### config.mk
export PLATFORM = asap7
export DESIGN_NAME = seq_counter
export DESIGN_NICKNAME = d
export VERILOG_FILES = /design/src/rtl/seq_counter_pkg.sv /design/src/rtl/seq_prescaler.sv /design/src/rtl/seq_counter.sv
export SDC_FILE = /design/constraint.sdc
export NUM_CORES = 1
export LEC_CHECK = 0
export BUFFER_PORTS_ARGS = -buffer_cell BUFx2_ASAP7_75t_R
export CORE_MARGIN = 2.5
export CORE_UTILIZATION = 41
export CORNER = BC
export DETAILED_ROUTE_END_ITERATION = 6
export PLACE_DENSITY = 0.75
export SKIP_LAST_GASP = 1
export SLEW_MARGIN = 10
export SYNTH_ARGS = -nofsm -noshare
export SYNTH_HDL_FRONTEND = slang
export SYNTH_SLANG_ARGS = --single-unit
export TNS_END_PERCENT = 100
### constraint.sdc
# times in ps, capacitances in fF
create_clock -name clk -period 370 [get_ports clk]
set_input_delay 74 -clock clk [delete_from_list [all_inputs] [get_ports clk]]
set_output_delay 74 -clock clk [all_outputs]
set_load 2 [all_outputs]
### src/rtl/seq_counter_pkg.sv
// -----------------------------------------------------------------------------
// seq_counter_pkg
// Shared types and helpers for the parametrised sequence counter.
//   mode_e     : sequence select (binary up, binary down, Gray up, Johnson)
//   word_t     : widest supported counter word; callers size-cast the result
//   bin2gray   : binary to reflected Gray code
//   start_val  : first value of a sequence for a given mode
//   term_val   : terminal value of a sequence for a given mode
// -----------------------------------------------------------------------------
package seq_counter_pkg;

    localparam int MAX_WIDTH = 16;

    typedef logic [MAX_WIDTH-1:0] word_t;

    typedef enum logic [1:0] {
        MODE_UP      = 2'd0,
        MODE_DOWN    = 2'd1,
        MODE_GRAY    = 2'd2,
        MODE_JOHNSON = 2'd3
    } mode_e;

    function automatic word_t bin2gray(input word_t v);
        return v ^ (v >> 1);
    endfunction

    // Gray mode counts a binary value internally, so it shares the up start.
    function automatic word_t start_val(input mode_e m, input word_t max_val);
        return (m == MODE_DOWN) ? max_val : '0;
    endfunction

    // Johnson terminal is the single MSB pattern {1, 0...0}, so it needs the
    // actual counter width rather than the top value.
    function automatic word_t term_val(input mode_e m, input word_t max_val,
                                       input int width);
        word_t r;
        case (m)
            MODE_UP, MODE_GRAY: r = max_val;
            MODE_DOWN:          r = '0;
            MODE_JOHNSON:       r = word_t'(1) << (width - 1);
            default:            r = '0;
        endcase
        return r;
    endfunction

endpackage

### src/rtl/seq_prescaler.sv
// -----------------------------------------------------------------------------
// seq_prescaler
// Clock-enable tick generator for the sequence counter. The internal counter
// advances on every enabled cycle and returns to zero when it reaches the
// programmed prescale value, so o_tick is high once per (prescale+1) enabled
// cycles. No derived clock is produced.
// Ports:
//   clk        : clock, posedge
//   rst        : asynchronous active-high reset
//   i_en       : advance enable; low freezes the counter
//   i_clear    : synchronous clear (load / mode change in the parent)
//   i_prescale : terminal value of the prescaler counter
//   o_tick     : combinational, high while the counter equals i_prescale
// -----------------------------------------------------------------------------
module seq_prescaler #(
    parameter int W = 24
) (
    input  logic         clk,
    input  logic         rst,
    input  logic         i_en,
    input  logic         i_clear,
    input  logic [W-1:0] i_prescale,
    output logic         o_tick
);

    logic [W-1:0] r_cnt;

    assign o_tick = (r_cnt == i_prescale);

    always_ff @(posedge clk or posedge rst) begin
        if (rst) begin
            r_cnt <= '0;
        end else if (i_clear) begin
            r_cnt <= '0;
        end else if (i_en) begin
            r_cnt <= o_tick ? '0 : r_cnt + W'(1);
        end
    end

endmodule

### src/rtl/seq_counter.sv
// -----------------------------------------------------------------------------
// seq_counter
// Parametrised synchronous sequence counter: binary up, binary down, Gray and
// Johnson sequences with load, enable, saturate-or-wrap and terminal count.
// Optional feature macro: SEQ_COUNTER_PRESCALE_EN
//   defined   : a seq_prescaler gates steps to once per (prescale+1) enabled
//               cycles
//   undefined : every enabled cycle steps; prescale is ignored
// Ports:
//   clk        : clock, posedge
//   rst        : asynchronous active-high reset
//   en         : count enable
//   mode       : 0 up, 1 down, 2 Gray, 3 Johnson
//   load       : synchronous load of load_val (highest priority)
//   load_val   : value to load (clamped to MAX_VAL outside Johnson mode)
//   stop_at_tc : 1 holds at terminal value, 0 wraps to start
//   prescale   : prescaler terminal value
//   count      : current sequence value (Gray-coded in mode 2)
//   tc         : count is at the terminal value of the registered mode
//   wrap       : one-cycle pulse while count first shows the start value
// -----------------------------------------------------------------------------
module seq_counter
    import seq_counter_pkg::*;
#(
    parameter int WIDTH      = 3,
    parameter int MAX_VAL    = 2**WIDTH - 1,
    parameter int PRESCALE_W = 24
) (
    input  logic                  clk,
    input  logic                  rst,
    input  logic                  en,
    input  logic [1:0]            mode,
    input  logic                  load,
    input  logic [WIDTH-1:0]      load_val,
    input  logic                  stop_at_tc,
    input  logic [PRESCALE_W-1:0] prescale,
    output logic [WIDTH-1:0]      count,
    output logic                  tc,
    output logic                  wrap
);

    localparam word_t           MAX_WORD = word_t'(MAX_VAL);
    localparam logic [WIDTH-1:0] MAX_Q   = WIDTH'(MAX_VAL);

    logic [WIDTH-1:0] r_q;
    mode_e            r_mode;
    logic             r_wrap;

    mode_e            w_mode_in;
    logic             w_mode_change;
    logic             w_tick;
    logic             w_step;
    logic [WIDTH-1:0] w_new_start;
    logic [WIDTH-1:0] w_cur_start;
    logic [WIDTH-1:0] w_term;
    logic [WIDTH-1:0] w_load_q;
    logic [WIDTH-1:0] w_next;

    assign w_mode_in     = mode_e'(mode);
    assign w_mode_change = (w_mode_in != r_mode);

    assign w_new_start = WIDTH'(start_val(w_mode_in, MAX_WORD));
    assign w_cur_start = WIDTH'(start_val(r_mode, MAX_WORD));
    assign w_term      = WIDTH'(term_val(r_mode, MAX_WORD, WIDTH));

    // Johnson loads are taken verbatim; an illegal pattern is left to circulate.
    assign w_load_q = (r_mode != MODE_JOHNSON && load_val > MAX_Q) ? MAX_Q : load_val;

`ifdef SEQ_COUNTER_PRESCALE_EN
    seq_prescaler #(
        .W (PRESCALE_W)
    ) u_prescaler (
        .clk        (clk),
        .rst        (rst),
        .i_en       (en),
        .i_clear    (load | w_mode_change),
        .i_prescale (prescale),
        .o_tick     (w_tick)
    );
`else
    logic w_unused_prescale;
    assign w_unused_prescale = ^prescale;
    assign w_tick            = 1'b1;
`endif

    assign w_step = en & w_tick;

    // NOTE: every signal written in always_comb gets a default first, so no
    // path leaves it unassigned and no latch is inferred.
    always_comb begin
        w_next = r_q;
        case (r_mode)
            MODE_UP, MODE_GRAY: w_next = r_q + WIDTH'(1);
            MODE_DOWN:          w_next = r_q - WIDTH'(1);
            MODE_JOHNSON:       w_next = {r_q[WIDTH-2:0], ~r_q[WIDTH-1]};
            default:            w_next = r_q;
        endcase
    end

    // NOTE: state uses non-blocking assignments so every flop samples the
    // pre-edge values regardless of statement order.
    always_ff @(posedge clk or posedge rst) begin
        if (rst) begin
            r_q    <= '0;
            r_mode <= MODE_UP;
            r_wrap <= 1'b0;
        end else begin
            r_wrap <= 1'b0;
            if (load) begin
                r_q <= w_load_q;
            end else if (w_mode_change) begin
                r_q    <= w_new_start;
                r_mode <= w_mode_in;
            end else if (w_step) begin
                if (tc) begin
                    // Saturating mode holds silently; wrapping mode restarts.
                    if (!stop_at_tc) begin
                        r_q    <= w_cur_start;
                        r_wrap <= 1'b1;
                    end
                end else begin
                    r_q <= w_next;
                end
            end
        end
    end

    assign tc    = (r_q == w_term);
    assign wrap  = r_wrap;
    assign count = (r_mode == MODE_GRAY) ? WIDTH'(bin2gray(word_t'(r_q))) : r_q;

endmodule
### asap7_excerpts/config.mk
# Excerpt of asap7/config.mk
# A value set with ?= is a default, which the design's own settings replace.
export DONT_USE_CELLS          = *x1p*_ASAP7* *xp*_ASAP7*
export DONT_USE_CELLS          += SDF* ICG*
export MIN_ROUTING_LAYER       ?= M2
export MIN_CLK_ROUTING_LAYER   ?= M4
export MAX_ROUTING_LAYER       ?= M7
### asap7_excerpts/tech.lef
# Excerpt of asap7/lef/asap7_tech_1x_201209.lef
LAYER M1
  TYPE ROUTING ;
  DIRECTION VERTICAL ;
  PITCH 0.036 ;
  WIDTH 0.018 ;
END M1
LAYER M2
  TYPE ROUTING ;
  DIRECTION HORIZONTAL ;
  WIDTH 0.018 ;
  PITCH 0.045 0.036 ;
END M2
LAYER M3
  TYPE ROUTING ;
  DIRECTION VERTICAL ;
  PITCH 0.036 ;
  WIDTH 0.018 ;
END M3
LAYER M4
  TYPE ROUTING ;
  DIRECTION HORIZONTAL ;
  PITCH 0.048 ;
  WIDTH 0.024 ;
END M4
LAYER M5
  TYPE ROUTING ;
  DIRECTION VERTICAL ;
  PITCH 0.048 ;
  WIDTH 0.024 ;
END M5
LAYER M6
  TYPE ROUTING ;
  DIRECTION HORIZONTAL ;
  PITCH 0.064 ;
  WIDTH 0.032 ;
END M6
LAYER M7
  TYPE ROUTING ;
  DIRECTION VERTICAL ;
  PITCH 0.064 ;
  WIDTH 0.032 ;
  TYPE ROUTING ;
  DIRECTION VERTICAL ;
END M7
# Excerpt of asap7/lef/asap7sc7p5t_28_R_1x_220121a.lef
SITE asap7sc7p5t
  CLASS CORE ;
  SIZE 0.054 BY 0.270 ;
END asap7sc7p5t
### asap7_excerpts/setRC.tcl
# Excerpt of asap7/setRC.tcl
# kohm/um and fF/um, for estimates until the routed wires are extracted.
set_layer_rc -layer M2 -resistance 4.62311E-02 -capacitance 1.84542E-01
set_layer_rc -layer M3 -resistance 3.63251E-02 -capacitance 1.53955E-01
set_layer_rc -layer M4 -resistance 2.03083E-02 -capacitance 1.89434E-01
set_layer_rc -layer M5 -resistance 1.93005E-02 -capacitance 1.71593E-01
set_layer_rc -layer M6 -resistance 1.18619E-02 -capacitance 1.76146E-01
set_layer_rc -layer M7 -resistance 1.25311E-02 -capacitance 1.47030E-01
set_wire_rc -signal -resistance 3.23151E-02 -capacitance 1.73323E-01
set_wire_rc -clock -resistance 5.13971E-02 -capacitance 1.44549E-01
### asap7_excerpts/cells.lib
/* Parts of the Liberty data used for synthesis and timing (excerpt, values as in the source). It
   holds, for a selection of cell families, the type with the most instances after synthesis (run
   1). Some cells of the worst setup path after synthesis (run 1) are included. Some of that path's
   arcs have their delay table, in full. Where several tables fit an arc's edges, the slowest sets
   its delay; tables that set no delay on this path are left out. Units and nominal conditions, the
   same in each file, are given once. Everything else is left out. */
/* asap7/lib/NLDM/asap7sc7p5t_AO_RVT_FF_nldm_211120.lib.gz */
library (asap7sc7p5t_AO_RVT_FF_nldm_211120) {
  delay_model : table_lookup;
  capacitive_load_unit (1,ff);
  leakage_power_unit : "1pW";
  time_unit : "1ps";
  voltage_unit : "1V";
  nom_temperature : 0;
  nom_voltage : 0.77;
  operating_conditions (PVT_0P77V_0C) {
    process : 1;
    temperature : 0;
    voltage : 0.77;
  }
  lu_table_template (delay_template_7x7_x1) {
    variable_1 : input_net_transition;
    variable_2 : total_output_net_capacitance;
  }
  cell (AO21x1_ASAP7_75t_R) {
    area : 0.08748;
    pin (Y) {
      direction : output;
      function : "(A1 * A2) + (B)";
      timing () {
        related_pin : "B";
        timing_sense : positive_unate;
        timing_type : combinational;
        when : "(!A1 * A2)";
        cell_fall (delay_template_7x7_x1) {
          index_1 ("5, 10, 20, 40, 80, 160, 320");
          index_2 ("0.72, 1.44, 2.88, 5.76, 11.52, 23.04, 46.08");
          values ( \
            "14.9859, 17.1689, 20.9613, 27.8794, 41.2786, 67.9014, 121.083", \
            "16.1007, 18.2854, 22.0666, 28.9953, 42.4014, 69.0261, 122.209", \
            "18.1893, 20.3957, 24.1997, 31.1317, 44.5267, 71.1549, 124.335", \
            "21.4145, 23.7052, 27.5874, 34.5734, 48.0512, 74.688, 127.859", \
            "26.231, 28.6314, 32.6428, 39.769, 53.2913, 80.0352, 133.199", \
            "33.7709, 36.3984, 40.5847, 47.8101, 61.3779, 88.0961, 141.433", \
            "45.2899, 48.1824, 52.787, 60.49, 74.245, 101.124, 154.347" \
          );
        }
      }
    }
    pin (A1) {
      direction : input;
      capacitance : 0.620008;
    }
    pin (A2) {
      direction : input;
      capacitance : 0.634173;
    }
    pin (B) {
      direction : input;
      capacitance : 0.634463;
    }
  }
}
/* asap7/lib/NLDM/asap7sc7p5t_INVBUF_RVT_FF_nldm_220122.lib.gz */
library (asap7sc7p5t_INVBUF_RVT_FF_nldm_211120) {
  lu_table_template (delay_template_7x7_x1) {
    variable_1 : input_net_transition;
    variable_2 : total_output_net_capacitance;
  }
  cell (BUFx6f_ASAP7_75t_R) {
    area : 0.1458;
    pin (Y) {
      direction : output;
      function : "A";
      timing () {
        related_pin : "A";
        timing_sense : positive_unate;
        timing_type : combinational;
        cell_rise (delay_template_7x7_x1) {
          index_1 ("5, 10, 20, 40, 80, 160, 320");
          index_2 ("2.88, 5.76, 11.52, 23.04, 46.08, 92.16, 184.32");
          values ( \
            "11.1796, 12.8783, 15.8158, 21.211, 31.6714, 52.4367, 93.878", \
            "12.7552, 14.4453, 17.3573, 22.7503, 33.1754, 54.0266, 95.4381", \
            "15.2904, 17.0001, 19.9247, 25.3504, 35.7968, 56.5456, 97.9057", \
            "18.7636, 20.5212, 23.5191, 28.9429, 39.4394, 60.216, 101.649", \
            "23.2679, 25.1298, 28.2278, 33.6601, 44.03, 64.9119, 106.453", \
            "28.7549, 30.8306, 34.1025, 39.6278, 50.11, 70.8639, 112.367", \
            "34.8474, 37.2272, 40.9109, 46.8083, 57.3144, 77.7961, 119.399" \
          );
        }
      }
    }
    pin (A) {
      direction : input;
      capacitance : 1.33316;
    }
  }
  cell (INVx1_ASAP7_75t_R) {
    area : 0.04374;
    leakage_power () {
      value : 32.6162;
    }
    pin (Y) {
      direction : output;
      function : "!A";
    }
    pin (A) {
      direction : input;
      capacitance : 0.683716;
    }
  }
}
/* asap7/lib/NLDM/asap7sc7p5t_OA_RVT_FF_nldm_211120.lib.gz */
library (asap7sc7p5t_OA_RVT_FF_nldm_211120) {
  lu_table_template (delay_template_7x7_x1) {
    variable_1 : input_net_transition;
    variable_2 : total_output_net_capacitance;
  }
  cell (OA21x2_ASAP7_75t_R) {
    area : 0.10206;
    pin (Y) {
      direction : output;
      function : "(A1 * B) + (A2 * B)";
      timing () {
        related_pin : "A1";
        timing_sense : positive_unate;
        timing_type : combinational;
        cell_fall (delay_template_7x7_x1) {
          index_1 ("5, 10, 20, 40, 80, 160, 320");
          index_2 ("1.44, 2.88, 5.76, 11.52, 23.04, 46.08, 92.16");
          values ( \
            "16.9888, 19.4744, 23.5925, 30.8285, 44.4644, 71.2803, 124.764", \
            "18.0556, 20.5361, 24.6566, 31.9028, 45.534, 72.3642, 125.871", \
            "20.2547, 22.7275, 26.8179, 34.0033, 47.6281, 74.5127, 127.923", \
            "23.7309, 26.284, 30.5035, 37.8566, 51.5199, 78.3427, 131.831", \
            "29.0106, 31.7012, 36.047, 43.5237, 57.2979, 84.1206, 137.581", \
            "36.7434, 39.6477, 44.2654, 51.9074, 65.7758, 92.7177, 146.326", \
            "48.0763, 51.3305, 56.2412, 64.256, 78.4745, 105.434, 158.912" \
          );
        }
      }
    }
    pin (A1) {
      direction : input;
      capacitance : 0.618357;
    }
    pin (A2) {
      direction : input;
      capacitance : 0.64849;
    }
    pin (B) {
      direction : input;
      capacitance : 0.636321;
    }
  }
}
/* asap7/lib/NLDM/asap7sc7p5t_SIMPLE_RVT_FF_nldm_211120.lib.gz */
library (asap7sc7p5t_SIMPLE_RVT_FF_nldm_250407) {
  cell (NOR2x1_ASAP7_75t_R) {
    area : 0.08748;
    cell_leakage_power : 45.8729;
    leakage_power () {
      value : 45.8729;
    }
    pin (Y) {
      direction : output;
      function : "(!A * !B)";
    }
    pin (A) {
      direction : input;
      capacitance : 1.08944;
    }
    pin (B) {
      direction : input;
      capacitance : 1.10419;
    }
  }
}
/* asap7/lib/NLDM/asap7sc7p5t_SEQ_RVT_FF_nldm_220123.lib */
library (asap7sc7p5t_SEQ_RVT_FF_nldm_220123) {
  cell (DFFASRHQNx1_ASAP7_75t_R) {
    area : 0.37908;
    leakage_power () {
      value : 190.671;
    }
    pin (QN) {
      direction : output;
      function : "IQN";
    }
    pin (CLK) {
      direction : input;
      capacitance : 0.503152;
    }
    pin (D) {
      direction : input;
      capacitance : 0.623429;
    }
    pin (RESETN) {
      direction : input;
      capacitance : 0.802909;
    }
    pin (SETN) {
      direction : input;
      capacitance : 1.16446;
    }
    ff (IQN,IQNN) {
      clear : "!SETN";
      clocked_on : "CLK";
      next_state : "!D";
      preset : "!RESETN";
    }
  }
}
# Word-level counts from Yosys, hierarchy flattened
# Index checks and enable logic that the tools add are counted.
[op_classes]
eq_ne = 7
div_mod_pow = 0
n_lt_le_gt_ge = 0
mul = 0
addsub = 2
n_reduce_logical = 5
shift = 0
n_bitwise = 3
n_mux = 15
[op_table]
columns = ["cell", "count"]
rows = [
  ["$mux W3", 8],
  ["$pmux W3 S3", 2],
  ["$mux W1", 5],
  ["$eq A2 B1 Y1 const B", 2],
  ["$eq A2 B2 Y1 const B", 2],
  ["$ne A4 B3 Y1 const B", 1],
  ["$reduce_and A2 Y1", 2],
  ["$add A3 B1 Y3 const B", 1],
  ["$eq A3 B3 Y1", 1],
  ["$reduce_bool A3 Y1", 1],
  ["$sub A3 B1 Y3 const B", 1],
  ["$xor A3 B2 Y3", 1],
  ["$logic_not A2 Y1", 1],
  ["$ne A2 B2 Y1", 1],
  ["$not A1 Y1", 2],
  ["$reduce_or A2 Y1", 1],
]
[totals]
ramBits = 0
wordCells = 35
regBits = 6
romBits = 0
latch_bits = 0
inputBits = 34
n_memories = 0
output_inout_bits = 5

# Depth between registers and ports, before layout
# Gate-level depths: netlist (run 1).
[logic_depth]
word_depth = 8
ltp_mapped = 10
ltp_nobuf = 9

# Least setup slack after synthesis (run 1)
# OpenSTA, ideal clock, no wires.
[synth_timing]
kind = "register -> register"
start = "reg r_mode[0]"
end = "reg r_q[2]"
slack_ps = 164.9
t_required_ps = 354.7
arrival_ps = 189.8
n_path_buf = 1
path_stages_with_launch = 11
synth_period_minus_slack_ps = 205.1
setup_time_ps = 15.3
cell_sequence = "DFFASRHQNx1 -> BUFx6f -> INVx5 -> NAND2x1 -> INVx1 -> FAx1 -> XNOR2x2 -> NOR2x1 -> AO21x1 -> OA21x2 -> OAI22x1"
[synth_via]
elab_chain_cells = 8
word_cells_on_any_way = 18
classes_between = "eq/ne (6); mux (8); reduce/logical (4)"
[synth_rtl]
columns = ["element", "line_no", "source"]
rows = [
  ["start, declared", "seq_counter.sv:46", "mode_e r_mode;"],
  ["start signal, assigned", "seq_counter.sv:113", "r_mode <= w_mode_in;"],
  ["$eq A2 B2 Y1 / $logic_not A2 Y1 (equally long branches)", "seq_counter_pkg.sv:37, seq_counter.sv:92", ""],
  ["$reduce_or A2 Y1", "seq_counter_pkg.sv:37, seq_counter.sv:92", ""],
  ["$pmux W3 S3", "seq_counter_pkg.sv:37", "case (m)"],
  ["$eq A3 B3 Y1", "seq_counter.sv:128", "assign tc = (r_q == w_term);"],
  ["$mux W3", "seq_counter.sv:115", "if (tc) begin"],
  ["$mux W3", "seq_counter.sv:114", "end else if (w_step) begin"],
  ["$mux W3", "seq_counter.sv:111", "end else if (w_mode_change) begin"],
  ["$mux W3", "seq_counter.sv:109", "if (load) begin"],
  ["end signal, assigned", "seq_counter.sv:110", "r_q <= w_load_q;"],
  ["end signal, assigned", "seq_counter.sv:112", "r_q <= w_new_start;"],
  ["end signal, assigned", "seq_counter.sv:118", "r_q <= w_cur_start;"],
  ["end, declared", "seq_counter.sv:45", "logic [WIDTH-1:0] r_q;"],
]
# Parallel ways exist; a longest one is shown, timed or not. The select of a mux whose other input is x is not followed.
# A chain may end at the register's enable or synchronous reset.

# Final worst setup path (run 1)
[layout_timing]
start = "reg r_mode[0]"
end = "out tc"
[layout_via]
elab_chain_cells = 4
word_cells_on_any_way = 7
classes_between = "eq/ne (4); mux (1); reduce/logical (2)"
[layout_rtl]
columns = ["element", "line_no", "source"]
rows = [
  ["$eq A2 B2 Y1 / $logic_not A2 Y1 (equally long branches)", "seq_counter_pkg.sv:37", ""],
  ["$reduce_or A2 Y1", "seq_counter_pkg.sv:37", ""],
  ["$pmux W3 S3 *", "seq_counter_pkg.sv:37", ""],
  ["$eq A3 B3 Y1 *", "seq_counter.sv:128", ""],
  ["end, declared", "seq_counter.sv:38", "output logic tc,"],
]
# Every way passes the cells marked *; elsewhere a longest branch is shown, timed or not.

# Use of the excerpt's cells after synthesis (run 1)
[synth_cells_by_type]
columns = ["lib_cell", "count", "total_area_um2"]
rows = [
  ["INVx1", 16, 0.700],
  ["NOR2x1", 7, 0.612],
  ["DFFASRHQNx1", 6, 2.274],
  ["OA21x2", 6, 0.612],
  ["BUFx6f", 4, 0.583],
  ["AO21x1", 4, 0.350],
  ["types not in the excerpt (24)", 37, 4.359],
  ["all cells", 80, 9.492],
]

# Cell delays on the worst setup path before layout (run 1)
# OpenSTA, ideal clock, no wires.
[synth_path_start]
kind = "register -> register"
launch_clock_arrival_ps = 0.0
[synth_arcs]
columns = ["lib_cell", "pins", "edges", "in_slew_ps", "fanout", "load_fF", "cell_delay_ps", "out_arrival_ps"]
rows = [
  ["DFFASRHQNx1", "CLK to QN", "rise to rise", 0.0, 3, 4.13, 49.0, 49.0],
  ["BUFx6f", "A to Y", "rise to rise", 34.6, 10, 9.90, 21.7, 70.7],
  ["INVx5", "A to Y", "rise to fall", 14.0, 5, 4.01, 6.6, 77.3],
  ["NAND2x1", "B to Y", "fall to rise", 7.7, 2, 1.74, 10.0, 87.3],
  ["INVx1", "A to Y", "rise to fall", 16.2, 1, 1.65, 9.9, 97.2],
  ["FAx1", "CI to CON", "fall to rise", 12.1, 1, 1.01, 17.1, 114.3],
  ["XNOR2x2", "B to Y", "rise to rise", 29.9, 2, 1.74, 26.6, 141.0],
  ["NOR2x1", "B to Y", "rise to fall", 10.2, 1, 0.63, 6.9, 147.9],
  ["AO21x1", "B to Y", "fall to fall", 9.9, 1, 0.62, 15.8, 163.6],
  ["OA21x2", "A1 to Y", "fall to fall", 6.8, 1, 1.10, 16.8, 180.4],
  ["OAI22x1", "B1 to Y", "fall to rise", 7.3, 1, 0.62, 9.4, 189.8],
]
[synth_path_end]
arrival_ps = 189.8
t_required_ps = 354.7
slack_ps = 164.9

==> results by group, run 1 <==
Place
  – Gp weighted congestion: 0.465
  – Dpl hpwl: 154 um
  – Pre-CTS setup slack: 126 ps
  – Number of buffers added on ports: 14

Clocking
  – CTS Buf Count: 3
  – CTS tree: done
  – H-tree levels: 1
  – Cell at the root of the clock tree: BUFx2
  – Max Buffers Root-to-Sink: 2
  – Clock sinks: 6
  – Clock slew at reported path FFs: 9 ps
  – Post-CTS Resized: 0
  – Cts hold-fix bufs: 0
  – Setup repair bufs after CTS: 0
  – Clk Latency, worst-skew pair: 26 ps

Finish
  – Nets: 134
  – Area grow syn2layout: 18.9%
  – Layout cell share with drive strength beyond 1: 37.1%
  – Antenna Diode Count: 0
  – Fillcell total: 125

Timing
  – RSZ-0062 raised after global routing: no
  – Clock Skews: 1.09 ps
  – Setup ws final: 98.7 ps
  – Slew HR: 69.6%
  – Endpoints failing hold: 0
  – Final Cycle Share: 73.3%
  – F_max: 3690 MHz
  – Slew at the pin with the worst max-slew slack: 97.4 ps
  – Fin crit period: 271 ps
  – Setup TNS: 0 ps
  – Max Transition Viols Final: 0
  – Final setup fails: 0

Worst setup path
  – Setup crit end kind: primary output
  – CP Max Fanout: 12
  – Family with the most delay on the worst path: flip-flops
  – Slowest CP cell: DFFASRHQNx1
  – Bufs and invs on worst path: 1
  – Worst-path cell chain: NOR2x1 -> AOI22x1 -> NOR2x1 -> AO21x1 -> BUFx2
  – Setup crit start kind: register
  – CP most frequent cell: NOR2x1
  – Critical path launch point: r_mode[0]$_DFFE_PP0P_
  – Crit path arrival time: 197 ps
  – Critical Path RT: 296 ps
  – Worst flop-to-flop path startpoint: r_mode[0]$_DFFE_PP0P_
  – CP peak stage delay: 79 ps
  – Setup CP Type: register to primary output

Pwr
  – Static leakage: 5.92 nW
  – P_int: 0.0587 mW
  – Flop pwr share: 31.8%
  – PwrDens: 8520 nW/um2
  – Sw Ratio: 38.9%
  – Total chip power: 0.0962 mW
  – Net Sw Power: 0.0374 mW
  – IR drop worst, VDD: 0.00250 V
  – Comb pwr share: 48.8%
  – Clk pwr share: 19.5%

Drt
  – Avg WL per Cell: 1.35 um
  – Routed Antenna Nets: 0
  – 1st-iter DRT viols: 11
  – Routed WL: 177 um
  – Via density: 5.09
  – Residual DRC: 0
  – TritonRoute pass-1 iters: 3
  – Vias after detailed routing: 667

Floorplanning
  – Die area: 96.3 um2
  – Initial Utilization: 43.5%
  – Core area: 21.8 um2
  – Boundary Pins: 39
  – Number of core rows: 17
  – Die width: 9.81 um
  – Die outline height: 9.81 um

Yosys
  – Library cells used by synthesis: 30
  – Fraction of registers with async set/reset: 100%
  – Post-Syn Instances: 80
  – Ys Warns: 1
  – Cell taking the most area after synthesis: DFFASRHQNx1
  – Post-Syn Area: 9.49 um2
  – Synth top area cells: DFFASRHQNx1 24%, INVx1 7.4%, NOR2x1 6.5%
  – Syn Area/Cell: 0.119 um2
  – Count leader, synth: INVx1
  – Sequential cell area fraction in the yosys report: 24.0%
  – Yosys top cell area share: 24.0%
  – Main synth FF type: DFFASRHQNx1
  – Top cells by count, synth: 16 x INVx1, 7 x NOR2x1, 6 x DFFASRHQNx1, 6 x OA21x2, 5 x NAND2x1
  – Seq cells post-synth: 6

Global route
  – Vias in the first global route: 656
  – Total GRT Usage: 2.33%
  – Largest net degree at the start of global routing: 13
  – First-pass GRT wire length: 290 um
  – Aggregate global routing overflow: 0

Flow run
  – Maxcap violations: 0

Outcome
  – Status: completed

Hold path
  – Min-Delay Path Class: input pin to asynchronous set/reset pin
## metal layers
| metal | track usage, % | routed length, um |
|---|---|---|
| M2 | 4.52 | 67 |
| M3 | 3.94 | 73 |
| M4 | 1.53 | 26 |
| M5 | 1.55 | 10 |
| M6 | 0 | 0 |
| M7 | 0 | 0 |
## cells in the final DEF (no fill, tap or decap), types with 2 or more instances in the layout
master	Yosys	routed
XNOR2x2	3	3
INVx1	16	16
AND3x1	3	3
NOR2x1	7	7
OA21x2	6	6
OR3x1	4	4
AO21x1	4	4
BUFx2	1	17
TIEHIx1	1	6
AOI21x1	2	2
DFFASRHQNx1	6	6
OR3x2	2	2
NAND2x1	5	5
## power by group through the flow
stage	logic, mW	clock network [mW]	registers (mW)
after global placement	0.0468	0	0.0309
after global routing	0.0493	0.0196	0.0310
after floorplan	0.0466	0	0.0262
after CTS	0.0474	0.0189	0.0307
after detailed placement	0.0473	0	0.0310
final	0.0469	0.0187	0.0306
## registers in the layout, indices dropped and copies added (netlist names)
| register | count |
|---|---|
| r_q | 3 |
| r_mode | 2 |
| wrap | 1 |
## through the flow
stage                     utilization, %  instance area, um2  hold WS (ps)  instances
after floorplan                        -                9.71          49.6         85
after global placement              50.7                11.1          58.0        128
after detailed placement            50.7                11.1          58.7        128
after CTS                           51.7                11.3          52.8        131
after global routing                51.7                11.3          53.1        131
final                               51.7                11.3          52.6        131
## cell families after synthesis
logic type	synth area share [%]
buffers and inverters	16.0
AOI/OAI and AO/OA	22.6
other	0.461
DFF	24.0
and+or+nand+nor	26.1
xor gates and xnor gates	8.76
adders and majority gates	2.15
## final cells by class
| type | count | area [um2] | share of cell area [%] |
|---|---|---|---|
| multi-input combinational | 50 | 5.66 | 50.1 |
| sequential | 6 | 2.27 | 20.2 |
| timing repair buffer | 14 | 1.02 | 9.04 |
| tap | 34 | 0.991 | 8.79 |
| inverter | 18 | 0.860 | 7.62 |
| tie | 6 | 0.262 | 2.33 |
| clock buffer | 3 | 0.219 | 1.94 |
## path summary, 6_finish.rpt
check | end | slack [ps] | cells after the start
worst max-delay path | tc | 99 | 5
worst min-delay path | r_q[1]$_DFFE_PP0P_ | 53 | 2
worst max register to register | r_q[2]$_DFFE_PP0P_ | 136 | 9
worst min register to register | r_q[2]$_DFFE_PP0P_ | 59 | 1
max in group asynchronous | r_mode[0]$_DFFE_PP0P_ | 307 | 2
min in group clk | r_q[2]$_DFFE_PP0P_ | 59 | 1
(Power assumes the default switching activity.)
==> run 2, diff against run 1 <==
--- a/config.mk
+++ b/config.mk
@@ -5,12 +5,13 @@
 export SDC_FILE = /design/constraint.sdc
 export NUM_CORES = 1
 export LEC_CHECK = 0
+export ABC_AREA = 1
 export BUFFER_PORTS_ARGS = -buffer_cell BUFx2_ASAP7_75t_R
 export CORE_MARGIN = 2.5
 export CORE_UTILIZATION = 41
 export CORNER = BC
 export DETAILED_ROUTE_END_ITERATION = 6
-export PLACE_DENSITY = 0.75
+export PLACE_DENSITY = 0.74
 export SKIP_LAST_GASP = 1
 export SLEW_MARGIN = 10
 export SYNTH_ARGS = -nofsm -noshare
==> constraint.sdc (replaced) <==
# times in ps, capacitances in fF
create_clock -name clk -period 260 [get_ports clk]
set_input_delay 52 -clock clk [delete_from_list [all_inputs] [get_ports clk]]
set_output_delay 52 -clock clk [all_outputs]
set_load 2 [all_outputs]
==> results by group, run 2 <==
Outcome
  – Status: completed

Floorplanning
  – Number of core rows: 18
  – Core area: 24.4 um2
  – Die area: 101 um2
  – Boundary Pins: 39
  – Initial Utilization: 43.2%
  – Die width: 10.1 um
  – Die outline height: 10.1 um

Yosys
  – Syn Area/Cell: 0.118 um2
  – Main synth FF type: DFFASRHQNx1
  – Count leader, synth: INVx1
  – Post-Syn Area: 10.5 um2
  – Ys Warns: 1
  – Cell taking the most area after synthesis: DFFASRHQNx1
  – Yosys top cell area share: 21.6%
  – Top cells by count, synth: 13 x INVx1, 11 x NOR2x1, 9 x NAND2x1, 8 x OAI21x1
  – Seq cells post-synth: 6
  – Library cells used by synthesis: 28
  – Synth top area cells: DFFASRHQNx1 22%, NOR2x1 9.1%, OAI21x1 8.9%
  – Fraction of registers with async set/reset: 100%
  – Post-Syn Instances: 89
  – Sequential cell area fraction in the yosys report: 21.6%

Timing
  – Final setup fails: 0
  – Hold WS: 31.3 ps
  – Max Transition Viols Final: 0
  – RSZ-0062 raised after global routing: no
  – F_max: 4130 MHz
  – Clock Skews: 0.952 ps
  – Slew HR: 75.4%
  – Endpoints failing hold: 0
  – Slew at the pin with the worst max-slew slack: 78.8 ps
  – Setup TNS: 0 ps
  – Fin crit period: 242 ps
  – Final Cycle Share: 93.2%

Finish
  – Final instance area: 12.7 um2
  – Area grow syn2layout: 20.3%
  – Util after Layout: 52.0%
  – Leading cell type in the layout, fill and taps excluded: BUFx2
  – Max reg flops: 3
  – Antenna Diode Count: 0
  – Nets: 145
  – Layout cell share with drive strength beyond 1: 27.8%
  – Most flop-heavy register: r_q
  – Commonest cells after routing, fill and taps aside: 17 x BUFx2, 13 x INVx1, 11 x NOR2x1, 9 x NAND2x1, 8 x OAI21x1

Clocking
  – Clock sinks: 6
  – H-tree levels: 1
  – CTS tree: done
  – Clk Latency, worst-skew pair: 26 ps
  – Max Buffers Root-to-Sink: 2
  – Cell at the root of the clock tree: BUFx2
  – Cts hold-fix bufs: 0
  – Clock slew at reported path FFs: 8 ps
  – Setup repair bufs after CTS: 0
  – CTS Buf Count: 3
  – Post-CTS Resized: 0

Worst setup path
  – CP peak stage delay: 71 ps
  – Setup CP Type: register to primary output
  – Critical R2R Capture: r_q[1]$_DFFE_PP0P_
  – Critical Path RT: 208 ps
  – Worst flop-to-flop path startpoint: r_mode[0]$_DFFE_PP0P_
  – Setup crit end kind: primary output
  – Crit path arrival time: 190 ps
  – Reg-to-reg slack, setup: 44 ps
  – Setup crit start kind: register
  – CP Max Fanout: 7
  – CP most frequent cell: NOR2x1
  – Slowest CP cell: DFFASRHQNx1
  – Length in cells of the worst reg-to-reg path: 8
  – Worst-path cell chain: INVx5 -> NAND2x2 -> NOR2x2 -> NOR2x1 -> NOR2x1 -> BUFx2

Drt
  – Routed WL: 197 um
  – Vias after detailed routing: 715
  – Residual DRC: 0
  – 1st-iter DRT viols: 10
  – TritonRoute pass-1 iters: 2
  – Routed Antenna Nets: 0
  – Via density: 4.97
  – Avg WL per Cell: 1.37 um

Place
  – Gp weighted congestion: 0.454
  – Placed cell area: 12.5 um2
  – Number of buffers added on ports: 14
  – Dpl hpwl: 182 um

Pwr
  – IR drop worst, VDD: 0.00429 V
  – PwrDens: 11800 nW/um2
  – Total chip power: 0.150 mW
  – Static leakage: 6.35 nW

Hold path
  – Min-Delay Path Class: input pin to asynchronous set/reset pin

Global route
  – Aggregate global routing overflow: 0
  – Total GRT Usage: 2.50%
  – Vias in the first global route: 759
  – Largest net degree at the start of global routing: 8
  – First-pass GRT wire length: 327 um

Flow run
  – Maxcap violations: 0
[run 2: changes by cell type after synthesis, moves of 4 or more]
cell     before  now
AOI21x1       2    6
NAND2x1       5    9
NAND3x1       0    4
NOR2x1        7   11
OA21x2        6    1
OAI21x1       0    8
[run 2: logic make-up (layout without fill, tap and decap cells)]
group / count (synthesis) / in the layout / synth area share (%)
compound gates: 21 / 21 / 22.3
xor+xnor: 4 / 4 / 6.36
fa+ha+maj: 1 / 1 / 1.94
buf+inv: 21 / 35 / 12.6
flops: 6 / 6 / 21.6
other cells: 1 / 6 / 0.415
simple gates: 35 / 35 / 34.9
[run 2: worst max-delay path: cells and delay by family, from the launching register on]
| kind | cells | cell delay (ps) |
|---|---|---|
| and+or+nand+nor | 4 | 56 |
| DFF | 1 | 71 |
| buffers and inverters | 2 | 33 |
[run 2: final cells by class]
type                            instances  area (um2)
Clock buffer                            3       0.219
Fill cell                             143        11.7
Inverter                               17       0.875
Multi-Input combinational cell         61        6.90
Sequential cell                         6        2.27
Tap cell                               36        1.05
Tie cell                                6       0.262
Timing Repair Buffer                   15        1.11
[run 2: worst max path at each step]
stage,end,from,slack [ps]
floorplan,r_q[1]$_DFFE_PP0P_,r_mode[0]$_DFFE_PP0P_,79
global placement,r_q[1]$_DFFE_PP0P_,r_mode[0]$_DFFE_PP0P_,47
detailed placement,r_q[1]$_DFFE_PP0P_,r_mode[0]$_DFFE_PP0P_,46
CTS,tc,r_mode[0]$_DFFE_PP0P_,19
global route,tc,r_mode[0]$_DFFE_PP0P_,11
finish,tc,r_mode[0]$_DFFE_PP0P_,18
[run 2: through the flow]
stage                     worst slack (ps)  instances
after floorplan                       78.5         94
after CTS                             18.8        144
final                                 17.7        144
after detailed placement              45.7        141
after global routing                  11.0        144
after global placement                47.3        141
[run 2: layer usage]
layer | vias to the layer above | GRT usage, % | routed length, um
M3 | 27 | 5.09 | 98
M2 | 367 | 4.83 | 67
M5 | 2 | 1.70 | 16
M4 | 14 | 0.521 | 14
M6 | 0 | 0 | 0
M1 | 305 | - | -
M7 | - | 0 | 0
[run 2: report_power, final]
group / internal [mW] / switching, mW / total (mW)
logic: 0.0339 / 0.0478 / 0.0818
registers: 0.0317 / 0.0102 / 0.0419
clock network: 0.0153 / 0.0110 / 0.0262
==> run 3, diff against run 2 <==
--- a/config.mk
+++ b/config.mk
@@ -5,13 +5,12 @@
 export SDC_FILE = /design/constraint.sdc
 export NUM_CORES = 1
 export LEC_CHECK = 0
-export ABC_AREA = 1
 export BUFFER_PORTS_ARGS = -buffer_cell BUFx2_ASAP7_75t_R
 export CORE_MARGIN = 2.5
 export CORE_UTILIZATION = 41
 export CORNER = BC
 export DETAILED_ROUTE_END_ITERATION = 6
-export PLACE_DENSITY = 0.74
+export PLACE_DENSITY = 0.75
 export SKIP_LAST_GASP = 1
 export SLEW_MARGIN = 10
 export SYNTH_ARGS = -nofsm -noshare
==> results by group, run 3 (synthesis gave the netlist of run 1 again) <==
Clocking
  – Cts hold-fix bufs: 0
  – Max Buffers Root-to-Sink: 2
  – Setup repair bufs after CTS: 0
  – Clk Latency, worst-skew pair: 26 ps
  – Clock slew at reported path FFs: 9 ps
  – H-tree levels: 1
  – Cell at the root of the clock tree: BUFx2
  – CTS tree: done
  – CTS Buf Count: 3
  – Post-CTS Resized: 0
  – Clock sinks: 6

Drt
  – Via density: 5.18
  – Avg WL per Cell: 1.46 um
  – Routed Antenna Nets: 0
  – Residual DRC: 0
  – TritonRoute pass-1 iters: 4
  – Routed WL: 195 um
  – Vias after detailed routing: 694
  – 1st-iter DRT viols: 21

Floorplanning
  – Boundary Pins: 39
  – Number of core rows: 17
  – Die outline height: 9.81 um
  – Die width: 9.81 um
  – Die area: 96.3 um2
  – Initial Utilization: 43.5%
  – Core area: 21.8 um2

Timing
  – Slew HR: 86.2%
  – Final setup fails: 0
  – Setup TNS: 0 ps
  – F_max: 4400 MHz
  – Fin crit period: 227 ps
  – Final Cycle Share: 87.4%
  – Hold WS: 31.1 ps
  – Slew at the pin with the worst max-slew slack: 44.0 ps
  – RSZ-0062 raised after global routing: no
  – Max Transition Viols Final: 0
  – Clock Skews: 0.918 ps
  – Endpoints failing hold: 0
  – Setup ws final: 32.6 ps

Place
  – Dpl hpwl: 170 um
  – Placed cell area: 11.3 um2
  – DP Cell Count: 131
  – Pre-CTS setup slack: 55.4 ps
  – Gp weighted congestion: 0.473
  – Number of buffers added on ports: 14

Worst setup path
  – Setup crit end kind: primary output
  – Length in cells of the worst reg-to-reg path: 7
  – Setup CP Type: register to primary output
  – Worst flop-to-flop path startpoint: r_mode[0]$_DFFE_PP0P_
  – Critical R2R Capture: r_q[1]$_DFFE_PP0P_
  – Reg-to-reg slack, setup: 54 ps
  – Crit path arrival time: 175 ps
  – CP Max Fanout: 10
  – Setup crit start kind: register
  – Critical Path RT: 208 ps

Hold path
  – Min-Delay Path Class: input pin to asynchronous set/reset pin

Finish
  – Non-Filler Instances: 134
  – Leading cell type in the layout, fill and taps excluded: BUFx2
  – Commonest cells after routing, fill and taps aside: 17 x BUFx2, 16 x INVx1, 7 x NOR2x1
  – Final instance area: 11.5 um2
  – Max reg flops: 3
  – Layout cell share with drive strength beyond 1: 39.0%
  – Antenna Diode Count: 0
  – Nets: 137
  – Fillcell total: 132
  – Area grow syn2layout: 21.7%
  – Most flop-heavy register: r_q

Global route
  – Aggregate global routing overflow: 0
  – Total GRT Usage: 2.48%
  – First-pass GRT wire length: 311 um
  – Largest net degree at the start of global routing: 11
  – Vias in the first global route: 678

Pwr
  – Static leakage: 6.11 nW
  – PwrDens: 12100 nW/um2
  – IR drop worst, VDD: 0.00445 V

Flow run
  – Maxcap violations: 0

Outcome
  – Status: completed
## run 3: worst max path at each step
stage,start,end,slack [ps]
2_1_floorplan,r_mode[0]$_DFFE_PP0P_,r_q[2]$_DFFE_PP0P_,55
3_5_place_dp,r_mode[0]$_DFFE_PP0P_,r_q[1]$_DFFE_PP0P_,55
3_3_place_gp,r_mode[0]$_DFFE_PP0P_,r_q[1]$_DFFE_PP0P_,57
4_1_cts,r_mode[0]$_DFFE_PP0P_,tc,34
5_1_grt,r_mode[0]$_DFFE_PP0P_,tc,28
6_report,r_mode[0]$_DFFE_PP0P_,tc,33
## run 3: report_power, final
| part | internal (mW) | switching [mW] | total, mW |
|---|---|---|---|
| combinational | 0.0377 | 0.0369 | 0.0746 |
| clock | 0.0153 | 0.0115 | 0.0268 |
| sequential | 0.0325 | 0.00642 | 0.0389 |
## run 3: worst max-delay path, cell delays in order (launching register included)
cell	delay (ps)
DFFASRHQNx1	56
BUFx3	29
AOI22x1	17
NOR2x1	9
AO21x1	18
BUFx2	16
## run 3: cell type report
type	count	area (um2)	share of cell area, %
Timing Repair Buffer	17	1.28	11.1
Sequential cell	6	2.27	19.7
Inverter	18	0.860	7.45
Clock buffer	3	0.219	1.89
Tie cell	6	0.262	2.27
Multi-Input combinational cell	50	5.66	49.0
Tap cell	34	0.991	8.59
## run 3: routing by layer
layer / vias to the layer above / global-route usage (%) / wire length [um]
M2: 378 / 4.87 / 74
M4: 4 / 1.66 / 25
M7: - / 0 / 0
M6: 0 / 0 / 0
M5: 0 / 1.21 / 5
M1: 286 / - / -
M3: 26 / 4.44 / 88
## run 3: stage by stage
| stage | total power [mW] | utilization, % |
|---|---|---|
| 4_1_cts | 0.141 | 52.9 |
| 3_5_place_dp | 0.114 | 51.9 |
| 5_1_grt | 0.145 | 52.9 |
| 6_report | 0.140 | 52.9 |
| 3_3_place_gp | 0.113 | 51.9 |
| 2_1_floorplan | 0.104 | - |
